## src/rtl/ram_pkg.sv

```systemverilog
// ram_pkg: shared geometry, FIFO sizing and FSM encoding for the RAM point reader.
package ram_pkg;
    localparam int ADDR_WIDTH = 14;
    localparam int DATA_WIDTH = 32;
    localparam int DEPTH      = 1024;
    localparam int PT_BITS    = 10;
    localparam int LENGTH     = 16;
    localparam int LEN_BITS   = 4;
    localparam int FIFO_DEPTH = 4;
    localparam int PTR_BITS   = $clog2(FIFO_DEPTH);
    localparam int CNT_BITS   = $clog2(FIFO_DEPTH + 1);
    typedef enum logic [1:0] {
        IDLE  = 2'd0,
        FETCH = 2'd1,
        DRAIN = 2'd2
    } state_t;
endpackage

```

## src/rtl/feat_fifo.sv

```systemverilog
// feat_fifo: 4-entry synchronous first-word fall-through buffer of {last, idx, data}.
module feat_fifo
    import ram_pkg::*;
#(
    parameter int W = DATA_WIDTH + LEN_BITS + 1
) (
    input  logic                clk,
    input  logic                rst_n,
    input  logic                push,
    input  logic [W-1:0]        din,
    input  logic                pop,
    output logic [W-1:0]        dout,
    output logic                valid,
    output logic [CNT_BITS-1:0] count
);
    logic [W-1:0]        mem [FIFO_DEPTH];
    logic [PTR_BITS-1:0] wr_ptr;
    logic [PTR_BITS-1:0] rd_ptr;
    logic                do_push;
    logic                do_pop;
    assign valid   = count != '0;
    assign do_pop  = pop && valid;
    assign do_push = push && (count != CNT_BITS'(FIFO_DEPTH) || do_pop);
    // Empty head reads as zero so nothing stale is visible after reset or drain.
    assign dout    = valid ? mem[rd_ptr] : '0;
    always_ff @(posedge clk) begin
        if (do_push) mem[wr_ptr] <= din;
    end
    always_ff @(posedge clk or negedge rst_n) begin
        if (!rst_n) begin
            wr_ptr <= '0;
            rd_ptr <= '0;
            count  <= '0;
        end else begin
            if (do_push) wr_ptr <= wr_ptr + 1'b1;
            if (do_pop) rd_ptr <= rd_ptr + 1'b1;
            count <= count + CNT_BITS'(do_push) - CNT_BITS'(do_pop);
        end
    end
endmodule

```

## src/rtl/ram_point_reader.sv

```systemverilog
// ram_point_reader: fetches the LENGTH features of one data point from a
// two-stage synchronous RAM and streams them out through a small FWFT buffer.
module ram_point_reader #(
    parameter int ADDR_WIDTH = ram_pkg::ADDR_WIDTH,
    parameter int DATA_WIDTH = ram_pkg::DATA_WIDTH,
    parameter int DEPTH      = ram_pkg::DEPTH,
    parameter int PT_BITS    = ram_pkg::PT_BITS,
    parameter int LENGTH     = ram_pkg::LENGTH,
    parameter int LEN_BITS   = ram_pkg::LEN_BITS
) (
    input  logic                  clk,
    input  logic                  rst_n,
    input  logic                  start,
    input  logic [PT_BITS-1:0]    point_idx,
    output logic                  busy,
    output logic                  done,
    output logic                  ram_cs,
    output logic                  ram_oe,
    output logic                  ram_we,
    output logic [ADDR_WIDTH-1:0] ram_addr,
    input  logic [DATA_WIDTH-1:0] ram_rdata,
    output logic                  feat_valid,
    input  logic                  feat_ready,
    output logic [DATA_WIDTH-1:0] feat_data,
    output logic [LEN_BITS-1:0]   feat_idx,
    output logic                  feat_last
);
    import ram_pkg::*;
    if (PT_BITS + LEN_BITS != ADDR_WIDTH || DEPTH > (1 << PT_BITS) || LENGTH > (1 << LEN_BITS)) begin : g_geom_err
        $error("ram_point_reader: inconsistent address geometry");
    end
    localparam logic [LEN_BITS-1:0] LAST_IDX = LEN_BITS'(LENGTH - 1);
    state_t                state;
    state_t                state_nx;
    logic [PT_BITS-1:0]    pt;
    logic [LEN_BITS-1:0]   feat_cnt;
    logic [LEN_BITS-1:0]   idx1;
    logic [LEN_BITS-1:0]   idx2;
    logic                  v1;
    logic                  v2;
    logic [CNT_BITS-1:0]   fifo_cnt;
    logic                  accept;
    logic                  issue;
    logic                  issue_last;
    logic                  cap_last;
    logic                  pop;
    logic                  last_pop;
    // v1/v2 track the two RAM stages; together they are the in-flight count.
    assign accept     = state == IDLE && start;
    assign issue      = state == FETCH && (fifo_cnt + CNT_BITS'(v1) + CNT_BITS'(v2)) < CNT_BITS'(FIFO_DEPTH);
    assign issue_last = issue && feat_cnt == LAST_IDX;
    assign cap_last   = v2 && idx2 == LAST_IDX;
    assign pop        = feat_valid && feat_ready;
    assign last_pop   = state == DRAIN && pop && feat_last && fifo_cnt == CNT_BITS'(1) && !v1 && !v2;
    assign busy       = state != IDLE;
    assign ram_oe     = ram_cs;
    assign ram_we     = 1'b0;
    always_comb begin
        state_nx = state;
        state_nx = accept ? FETCH : issue_last ? DRAIN : last_pop ? IDLE : state;
    end
    always_ff @(posedge clk or negedge rst_n) begin
        if (!rst_n) state <= IDLE;
        else state <= state_nx;
    end
    always_ff @(posedge clk or negedge rst_n) begin
        if (!rst_n) begin
            pt       <= '0;
            feat_cnt <= '0;
            idx1     <= '0;
            idx2     <= '0;
            v1       <= 1'b0;
            v2       <= 1'b0;
            ram_addr <= '0;
            ram_cs   <= 1'b0;
            done     <= 1'b0;
        end else begin
            done <= last_pop;
            v1   <= issue;
            idx1 <= feat_cnt;
            v2   <= v1;
            idx2 <= idx1;
            if (accept) begin
                pt       <= point_idx;
                feat_cnt <= '0;
            end else if (issue && !issue_last) begin
                feat_cnt <= feat_cnt + 1'b1;
            end
            if (issue) ram_addr <= ADDR_WIDTH'({pt, feat_cnt});
            // Select stays up through stalls until the last word is captured.
            ram_cs <= issue || (ram_cs && !cap_last);
        end
    end
    feat_fifo #(
        .W(DATA_WIDTH + LEN_BITS + 1)
    ) u_fifo (
        .clk  (clk),
        .rst_n(rst_n),
        .push (v2),
        .din  ({cap_last, idx2, ram_rdata}),
        .pop  (pop),
        .dout ({feat_last, feat_idx, feat_data}),
        .valid(feat_valid),
        .count(fifo_cnt)
    );
endmodule

```

## config.mk

```make
export PLATFORM = asap7
export DESIGN_NAME = ram_point_reader
export DESIGN_NICKNAME = d
export VERILOG_FILES = /design/src/rtl/ram_pkg.sv /design/src/rtl/feat_fifo.sv /design/src/rtl/ram_point_reader.sv
export SDC_FILE = /design/constraint.sdc
export NUM_CORES = 1
export LEC_CHECK = 0
export BUFFER_PORTS_ARGS = -buffer_cell BUFx2_ASAP7_75t_R
export CAP_MARGIN = 25
export CORE_UTILIZATION = 33
export CORNER = BC
export CTS_BUF_LIST = BUFx16f_ASAP7_75t_R
export CTS_CLUSTER_DIAMETER = 30
export DETAILED_ROUTE_END_ITERATION = 6
export PLACE_DENSITY = 0.51
export SYNTH_ARGS = -nofsm -noshare
export SYNTH_HDL_FRONTEND = slang
export SYNTH_SLANG_ARGS = --single-unit
```

## constraint.sdc

```tcl
# times in ps, capacitances in fF
create_clock -name clk -period 290 [get_ports clk]
set_input_delay 58 -clock clk [delete_from_list [all_inputs] [get_ports clk]]
set_output_delay 58 -clock clk [all_outputs]
set_load 1 [all_outputs]
```

==> flow_metrics.tcl, run 1 <==
set metrics [dict create \
    clk_latency_ps 50 \
    max_freq_mhz 3460 \
    multi_input_area_um2 56.0 \
    leakage_nw 84.9 \
    ant_nets 0 \
    cts_root_buffer "BUFx16f" \
    path_cells "BUFx3, BUFx24, NAND2x1, OA211x2, OA21x2, BUFx2" \
    track_usage_pct 6.49 \
    regArea_um2 61.7 \
    area_delta_synth_final_pct 15.2 \
    r2r-start "u_fifo.count[0]$_DFF_PN0_" \
    synthTopCellsByArea "DFFHQNx1 34%, DFFASRHQNx1 15%, AO21x1 10%" \
    cp-start-kind "register" \
    drc 0 \
    grt_pass1_wl_um 3890 \
    grt_pass1_vias 7281 \
    num_rows 72 \
    cp.depth 6 \
    gp_congestion 0.522 \
    synth.distinct_cells 29 \
    vdd_drop_max_uv 10200 \
    synthCells 961 \
    skew_ps 6.30 \
    dpl.hpwl_um 1590 \
    power_density_mw_per_mm2 39400 \
    pin_count 103 \
    status "finished clean" \
    fin_tns_setup_ps 0 \
    via_per_inst 6.56 \
    core_area_um2 381 \
    power_frac_seq_pct 37.9 \
    cts_tree "built" \
    whs_path_depth 2 \
    synth_top_area_share_pct 33.8 \
    overflow 0 \
    clock_sinks 197 \
    slowest_stage "DFFASRHQNx1" \
    die_h_um 21.7 \
    cts_buffer_depth 2 \
    drive_above_1_share_pct 32.6 \
    arrival_ps 231 \
    grt_setup_unrepaired "yes" \
    syn_area_per_cell_um2 0.133 \
    drv_slew 0 \
    worstMarginPinSlew_ps 163 \
    fin_nets 1128 \
    rr_worst_depth 7 \
    post-route-period-util_pct 99.7 \
    slew_headroom_pct 49.1 \
    routed-via-count 8116 \
    worstPathRequired_ps 232 \
    max_stage_delay_ps 38 \
    path_clk_slew_ps 11 \
    fillers 1932 \
    p_int_mw 3.90 \
    wl_per_cell_um 2.02 \
    hold_class "in2reg" \
    hp-start "point_idx[5]" \
    period_needed_ps 289 \
    synth_area_um2 128 \
    initial_core_util_pct 33.5 \
    power_frac_comb_pct 43.5 \
    finalSetupViolations 0 \
    htree_levels 4 \
    crit_type "reg2out" \
    firstDrtPassIters 3 \
    cp_max_fo 76 \
    yosys_warnings 1 \
    dieArea_um2 469 \
    path_delay_family "buffers and inverters" \
    hold_viol 0 \
    whs_ps 22.0 \
    synth_top_cell_by_area "DFFHQNx1" \
    netSwitchingFraction_pct 32.8 \
    cts_buffers 17 \
    worst_setup_path_end_kind "primary output" \
    antenna_cells 0 \
    startpoint "u_fifo.rd_ptr[0]$_DFFE_PN0P_" \
    most-common-layout-cells "148 x AO21x1, 148 x DFFHQNx1, 110 x INVx1" \
    grt_max_degree 77 \
    wirelength_um 2500 \
    postCtsHoldBufs 0 \
    initialDrtViolationCount 126 \
    clkPwrFrac_pct 18.6 \
    port_buffers 101 \
    worst-path-buf-inv 3 \
    fp.dieW_um 21.7 \
    maxCapViolCount 0 \
    seq_area_frac_synth_pct 48.4 \
    switchingPower_mw 1.90 \
    synth-seq-cells 197 \
]
power groups by stage:
stage / clock network [mW] / logic [mW] / registers [mW]
floorplan: 0 / 2.05 / 2.19
global placement: 0 / 2.50 / 2.24
detailed placement: 0 / 2.51 / 2.24
CTS: 1.10 / 2.53 / 2.20
global route: 1.13 / 2.66 / 2.22
finish: 1.08 / 2.52 / 2.20
registers in the layout, summed over array words and instances, names as in the netlist:
signal and cells:
idx2 4, pt 10, state 2, idx1 4
u_fifo.wr_ptr 2, ram_cs 1, ram_addr 14, u_fifo.mem 148
feat_cnt 4, u_fifo.count 3, v2 1, done 1
v1 1, u_fifo.rd_ptr 2
final timing paths:
| kind | endpoint | slack [ps] |
|---|---|---|
| setup reg to reg | u_fifo.mem[2][20]$_DFFE_PP_ | 58 |
| setup / recovery | feat_data[16] | 0.8 |
| hold reg to reg | idx2[2]$_DFF_PN0_ | 31 |
| min in group asynchronous | pt[5]$_DFFE_PN0P_ | 41 |
| max in group asynchronous | u_fifo.count[1]$_DFF_PN0_ | 214 |
| hold / removal | pt[5]$_DFFE_PN0P_ | 22 |
what timing repair did:
action | in CTS | in global routing
resized for setup | 2 | 8
setup buffers | 1 | 1
hold endpoints to repair | 0 | 0
endpoints found under the setup margin | 29 | 29
pin swaps | 0 | 4
cell families (layout without fill, tap and decap cells):
family | count (synthesis) | after routing | synth area share, %
AO/OA/AOI/OAI | 302 | 302 | 23.5
XOR/XNOR | 6 | 6 | 0.754
adder cells (fa/ha/maj) | 2 | 2 | 0.263
buffers and inverters | 179 | 264 | 8.05
flip-flops | 197 | 197 | 48.4
other | 2 | 50 | 0.0685
AND/OR/NAND/NOR | 273 | 273 | 19.0
synth_stat cells:
cell         count
AO21x1         148
DFFHQNx1       148
INVx1          110
NOR2x1         108
NAND2x1         98
OA211x2         74
OA21x2          65
BUFx2           51
DFFASRHQNx1     49
AND2x2          45
BUFx3           14
AOI21x1         10
AND3x1           8
XNOR2x2          6
OR3x1            5
OAI21x1          4
BUFx6f           3
OR5x1            3
AND4x1           2
AND2x4           1
AOI211x1         1
FAx1             1
INVx4            1
MAJx2            1
NAND3x1          1
NOR3x1           1
OR2x2            1
TIEHIx1          1
TIELOx1          1
layout make-up:
cell class	count	share of cell area, %
sequential	197	42.0
multi-input combinational	583	38.1
timing repair buffer	121	6.89
clock buffer	18	3.93
inverter	111	3.34
tap	144	2.86
tie	50	1.49
clock inverter	14	1.42
routing by layer:
metal / up-vias / wire length (um) / GRT usage, %
M1: 3307 / - / -
M2: 4464 / 1160 / 16.0
M3: 265 / 1150 / 11.9
M4: 80 / 126 / 2.07
M5: 0 / 72 / 1.90
M6: 0 / 0 / 0
M7: - / 0 / 0
metrics by stage:
stage	worst slack, ps	instances	power (mW)	util (%)	instance area (um^2)
2_1_floorplan	65.4	1009	4.25	-	130
3_3_place_gp	48.9	1204	4.74	36.3	139
3_5_place_dp	50.1	1204	4.74	36.3	139
4_1_cts	0.386	1237	5.82	38.4	146
5_1_grt	-11.4	1238	6.01	38.6	147
6_report	0.810	1238	5.80	38.6	147
Note: power is estimated with default switching activity, not from simulation.
==> inputs of run 2 (changes only) <==
--- a/config.mk
+++ b/config.mk
@@ -17,2 +17,4 @@
 export SYNTH_HDL_FRONTEND = slang
+export SYNTH_HIERARCHICAL = 1
+export SYNTH_MINIMUM_KEEP_SIZE = 0
 export SYNTH_SLANG_ARGS = --single-unit
--- a/constraint.sdc
+++ b/constraint.sdc
@@ -4,2 +4,2 @@
 set_output_delay 58 -clock clk [all_outputs]
-set_load 1 [all_outputs]
+set_load 2 [all_outputs]
==> flow_metrics.tcl, run 2 <==
set metrics [dict create \
    maxCapViolCount 0 \
    cts_tree "built" \
    synthTopCellsByArea "DFFHQNx1 33%, DFFASRHQNx1 14%, AO21x1 9.5%" \
    cts_root_buffer "BUFx16f" \
    pre_cts_slack_ps 48.1 \
    synth_ff_type "DFFHQNx1" \
    p_int_mw 4.05 \
    placedCellCount 1233 \
    dieArea_um2 482 \
    fin_tns_setup_ps 0 \
    worstPathRequired_ps 232 \
    track_usage_pct 7.05 \
    synth_top_cell_by_area "DFFHQNx1" \
    wirelength_um 2780 \
    r2r-start "u_fifo/count[0]$_DFF_PN0_" \
    synthCells 985 \
    drc 0 \
    dpl.hpwl_um 1710 \
    finalSetupViolations 0 \
    hold_class "in2reg" \
    period_needed_ps 279 \
    slowest_stage "DFFASRHQNx1" \
    regMostFlops "u_fifo/mem" \
    via_per_inst 6.70 \
    synth-seq-cells 197 \
    port_buffers 101 \
    power_frac_seq_pct 36.3 \
    syn_area_per_cell_um2 0.133 \
    max_stage_delay_ps 42 \
    largest_reg_flops 148 \
    overflow 0 \
    hp-start "point_idx[0]" \
    fp.dieW_um 22.0 \
    fillers 1926 \
    hold_viol 0 \
    worst_setup_path_end_kind "primary output" \
    yosysMostFrequentCell "DFFHQNx1" \
    whs_ps 19.6 \
    vdd_drop_max_uv 9260 \
    htree_levels 4 \
    wl_per_cell_um 2.19 \
    die_h_um 22.0 \
    cts_buffers 17 \
    grt_setup_unrepaired "no" \
    ant_nets 0 \
    setup_ws_ps 10.9 \
    fin_nets 1155 \
    synth_area_um2 131 \
    cts_buffer_depth 2 \
    initialDrtViolationCount 181 \
    initial_core_util_pct 33.5 \
    grt_pass1_wl_um 4240 \
    gp_congestion 0.529 \
    grt_pass1_vias 7934 \
    routed-via-count 8480 \
    path_cells "BUFx6f, BUFx24, OA211x2, OA21x2, BUFx2" \
    clock_sinks 197 \
    num_rows 73 \
    synth_common_cells "148 x DFFHQNx1, 143 x AO21x1, 120 x INVx1, 85 x NOR2x1, 81 x NAND2x1" \
    postCtsHoldBufs 0 \
    most-common-layout-cells "148 x DFFHQNx1, 143 x AO21x1, 123 x INVx1" \
    drv_slew 0 \
    clkPwrFrac_pct 17.5 \
    grt_max_degree 83 \
    netSwitchingFraction_pct 33.7 \
    slew_headroom_pct 44.9 \
    cp-start-kind "register" \
    rr_worst_depth 7 \
    area_delta_synth_final_pct 13.0 \
    final_cell_count_no_fill 1266 \
    antenna_cells 0 \
    clk_latency_ps 51 \
    yosys_warnings 33 \
    final_common_cell "DFFHQNx1" \
    skew_ps 5.49 \
    seq_area_frac_synth_pct 47.0 \
    cp_max_fo 41 \
    firstDrtPassIters 4 \
    pin_count 103 \
    post-route-period-util_pct 96.3 \
    reg_top3 "u_fifo/mem (148), ram_addr (14), pt (10)" \
    max_freq_mhz 3580 \
    drive_above_1_share_pct 32.7 \
    async_flop_share_pct 24.9 \
    status "finished clean" \
    min_to "pt[0]$_DFFE_PN0P_" \
    rrSetupSlack_ps 48 \
    core_area_um2 393 \
    leakage_nw 86.9 \
    whs_path_depth 2 \
    power_frac_comb_pct 46.2 \
    r2r_end "u_fifo/mem[1][9]$_DFFE_PP_" \
    worstMarginPinSlew_ps 176 \
    synth_top_area_share_pct 32.8 \
    crit_type "reg2out" \
    synth.distinct_cells 38 \
    switchingPower_mw 2.06 \
    arrival_ps 221 \
    power_density_mw_per_mm2 41100 \
    path_clk_slew_ps 10 \
]
[run 2: cell types whose count changed in the layout (fill, tap and decap cells not counted), sizes merged, moves of 6 or more]
cell / previous run / this run
INV: 122 / 133
AO21: 148 / 164
NAND2: 98 / 83
BUF: 139 / 148
NOR2: 108 / 85
AND3: 8 / 48
OA211: 74 / 80
OA21: 65 / 46
[run 2: metrics by stage]
| stage | instance area, um^2 | util (%) | power (mW) |
|---|---|---|---|
| after floorplan | 133 | - | 4.58 |
| after global placement | 141 | 35.9 | 5.06 |
| after detailed placement | 141 | 35.9 | 5.06 |
| after CTS | 148 | 37.7 | 6.13 |
| after global routing | 149 | 37.8 | 6.33 |
| final | 149 | 37.8 | 6.11 |
[run 2: power groups by stage]
| stage | sequential [mW] | clock (mW) | combinational (mW) |
|---|---|---|---|
| finish | 2.22 | 1.07 | 2.82 |
| global route | 2.25 | 1.11 | 2.97 |
| CTS | 2.23 | 1.08 | 2.82 |
| detailed placement | 2.25 | 0 | 2.81 |
| global placement | 2.25 | 0 | 2.81 |
| floorplan | 2.23 | 0 | 2.35 |
[run 2: layout make-up]
cell class                      instances  area (um^2)  area share, %
Timing Repair Buffer                  128         10.8           7.25
Clock buffer                           20         6.42           4.32
Tap cell                              146         4.26           2.87
Multi-Input combinational cell        592         57.1           38.5
Tie cell                               50         2.19           1.47
Inverter                              122         5.39           3.63
Sequential cell                       197         61.7           41.5
Clock inverter                         11        0.685          0.461
[run 2: metal layers]
metal  up-vias  track usage [%]  wire length, um  share of wire [%]
M2        4682             15.8             1200                 43
M1        3429                -                -                  -
M4          72             2.31              153                5.5
M3         297             14.2             1340                 48
M6           0                0                0                  0
M7           -                0                0                  0
M5           0             2.08               77                2.8
[run 2: cell families after synthesis]
kind of cell	Yosys count	synth area share, %
AOI/OAI and AO/OA	307	23.5
xor gates and xnor gates	8	0.976
adders and majority gates	3	0.355
buffers and inverters	193	9.46
DFF	197	47.0
other	3	0.0998
and+or+nand+nor	274	18.6
[run 2: worst max-delay path: cells and delay by family, from the launching register on]
kind / cells / cell delay, ps
flip-flops: 1 / 42
AO/OA/AOI/OAI: 2 / 55
buffers and inverters: 3 / 53
[run 2: worst max-delay path by stage]
stage	start	to	slack, ps	cells past startpoint
4_1_cts	u_fifo/rd_ptr[0]$_DFFE_PN0P_	feat_data[24]	4	5
2_1_floorplan	u_fifo/count[1]$_DFF_PN0_	u_fifo/mem[1][16]$_DFFE_PP_	3	10
3_3_place_gp	u_fifo/count[0]$_DFF_PN0_	u_fifo/mem[1][10]$_DFFE_PP_	52	7
6_report	u_fifo/rd_ptr[0]$_DFFE_PN0P_	feat_data[26]	11	5
3_5_place_dp	u_fifo/count[0]$_DFF_PN0_	u_fifo/mem[3][0]$_DFFE_PP_	48	7
5_1_grt	u_fifo/rd_ptr[0]$_DFFE_PN0P_	feat_data[11]	4	6
[run 2: timing repair]
item	in CTS	in global routing
gates resized for setup	0	2
setup buffers	0	1
setup endpoints to repair	0	22
==> inputs of run 3 (changes only) <==
Settings changed: SETUP_SLACK_MARGIN set to 20.0.
==> flow_metrics.tcl, run 3 (synthesis gave the netlist of run 2 again) <==
set metrics [dict create \
    period_needed_ps 268 \
    fin_area_um2 150 \
    r2r-start "u_fifo/count[2]$_DFF_PN0_" \
    fin_tns_setup_ps 0 \
    initialDrtViolationCount 131 \
    final_common_cell "DFFHQNx1" \
    cp_max_fo 40 \
    fp.dieW_um 22.0 \
    fin_nets 1162 \
    power_mw 6.13 \
    slew_headroom_pct 45.6 \
    firstDrtPassIters 4 \
    status "finished clean" \
    via_per_inst 6.72 \
    num_rows 73 \
    drive_above_1_share_pct 33.3 \
    multi_input_area_um2 57.2 \
    wl_m4_um 154 \
    pre_cts_slack_ps 47.1 \
    path_cells "BUFx6f, BUFx12f, NAND2x1, OA211x2, OA21x2, BUFx2" \
    gp_congestion 0.542 \
    path_delay_family "buffers and inverters" \
    reg_top3 "u_fifo/mem (148), ram_addr (14), pt (10)" \
    antenna_cells 0 \
    r2r_end "u_fifo/mem[0][5]$_DFFE_PP_" \
    maxCapViolCount 0 \
    clk_latency_ps 50 \
    drv_slew 0 \
    overflow 0 \
    htree_levels 4 \
    dieArea_um2 482 \
    drc 0 \
    cp-start-kind "register" \
    track_usage_pct 6.92 \
    wl_m2_um 1190 \
    hold_viol 0 \
    core_area_um2 393 \
    worstPathRequired_ps 232 \
    most-common-layout-cells "148 x DFFHQNx1, 143 x AO21x1, 121 x INVx1" \
    max_freq_mhz 3730 \
    ant_nets 0 \
    cts_buffer_depth 2 \
    grt_max_degree 50 \
    cp.depth 6 \
    wirelength_um 2720 \
    startpoint "u_fifo/rd_ptr[0]$_DFFE_PN0P_" \
    crit_type "reg2out" \
    rr_worst_depth 8 \
    worst-path-buf-inv 3 \
    grt_setup_unrepaired "yes" \
    grt_pass1_vias 7923 \
    skew_ps 5.69 \
    fillers 1928 \
    leakage_nw 87.7 \
    regArea_um2 61.7 \
    wl_per_cell_um 2.13 \
    cp-endpoint "feat_data[23]" \
    largest_reg_flops 148 \
    dpl.hpwl_um 1720 \
    finalSetupViolations 0 \
    power_density_mw_per_mm2 41000 \
    max_stage_delay_ps 45 \
    worst_setup_path_end_kind "primary output" \
    setup_ws_ps 21.7 \
    slowest_stage "DFFASRHQNx1" \
    initial_core_util_pct 33.5 \
    post-route-period-util_pct 92.5 \
    dpl-instance-area_um2 141 \
    whs_ps 21.1 \
    cts_tree "built" \
    m3_length_um 1320 \
    regMostFlops "u_fifo/mem" \
    clock_sinks 197 \
    cts_buffers 17 \
    port_buffers 101 \
    die_h_um 22.0 \
    hold_class "in2reg" \
    worstMarginPinSlew_ps 174 \
    rrSetupSlack_ps 35 \
    vdd_drop_max_uv 9410 \
    grt_pass1_wl_um 4210 \
    pin_count 103 \
    area_delta_synth_final_pct 13.8 \
    cts_root_buffer "BUFx16f" \
    arrival_ps 210 \
    path_clk_slew_ps 12 \
    postCtsHoldBufs 0 \
    routed-via-count 8565 \
]
## run 3: changes by cell type in the layout (fill, tap and decap cells not counted), moves of 2 or more
cell | previous run | this run
INVx1 | 123 | 121
BUFx16f | 21 | 19
BUFx12f | 0 | 2
INVx2 | 6 | 4
BUFx6f | 6 | 12
INVx3 | 2 | 5
## run 3: layout make-up
| type | count | share of cell area (%) |
|---|---|---|
| multi-input combinational | 592 | 38.2 |
| clock inverter | 13 | 0.790 |
| tap | 146 | 2.85 |
| inverter | 122 | 3.63 |
| tie | 50 | 1.46 |
| sequential | 197 | 41.3 |
| clock buffer | 19 | 4.07 |
| timing repair buffer | 135 | 7.69 |
## run 3: worst reg2reg max path, stage delays in order, from the launching register on
cell         delay (ps)
DFFASRHQNx1          55
NAND3x1              26
BUFx3                17
AND2x4               17
OR2x2                19
OA211x2              45
BUFx3                39
NOR2x1               15
AO21x1               17
## run 3: how the worst min path moves through the flow
stage,end,start,slack [ps],cells past startpoint
floorplan,idx2[0]$_DFF_PN0_,idx1[0]$_DFF_PN0_,31,1
global placement,idx2[2]$_DFF_PN0_,idx1[2]$_DFF_PN0_,31,1
detailed placement,idx2[3]$_DFF_PN0_,idx1[3]$_DFF_PN0_,31,1
CTS,pt[5]$_DFFE_PN0P_,point_idx[5],15,2
global route,pt[8]$_DFFE_PN0P_,point_idx[8],18,2
finish,pt[5]$_DFFE_PN0P_,point_idx[5],21,2
## run 3: layer usage
layer / share of wire [%] / vias up / global-route usage [%]
M4: 5.7 / 70 / 2.29
M3: 48 / 310 / 13.9
M5: 2.0 / 0 / 1.46
M6: 0 / 0 / 0
M1: - / 3444 / -
M7: 0 / - / 0
M2: 44 / 4741 / 16.1
## run 3: what timing repair did
action	4_1_cts	5_1_grt
setup buffers	2	6
pin swaps	0	1
setup endpoints to repair	37	37
gates resized for setup	9	11
endpoints found under the hold margin	0	0
## run 3: power by group
part           switching [mW]  leakage [nW]  internal [mW]  total [mW]
sequential              0.312          28.5           1.91        2.22
combinational            1.33          52.3           1.52        2.85
clock                   0.439          6.86          0.620        1.06
total                    2.08          87.7           4.05        6.13
## run 3: per-stage QoR
| stage | std cells | util, % |
|---|---|---|
| detailed placement | 1234 | 35.9 |
| finish | 1274 | 38.1 |
| floorplan | 1032 | - |
| CTS | 1268 | 37.9 |
| global placement | 1234 | 35.9 |
| global route | 1274 | 38.1 |
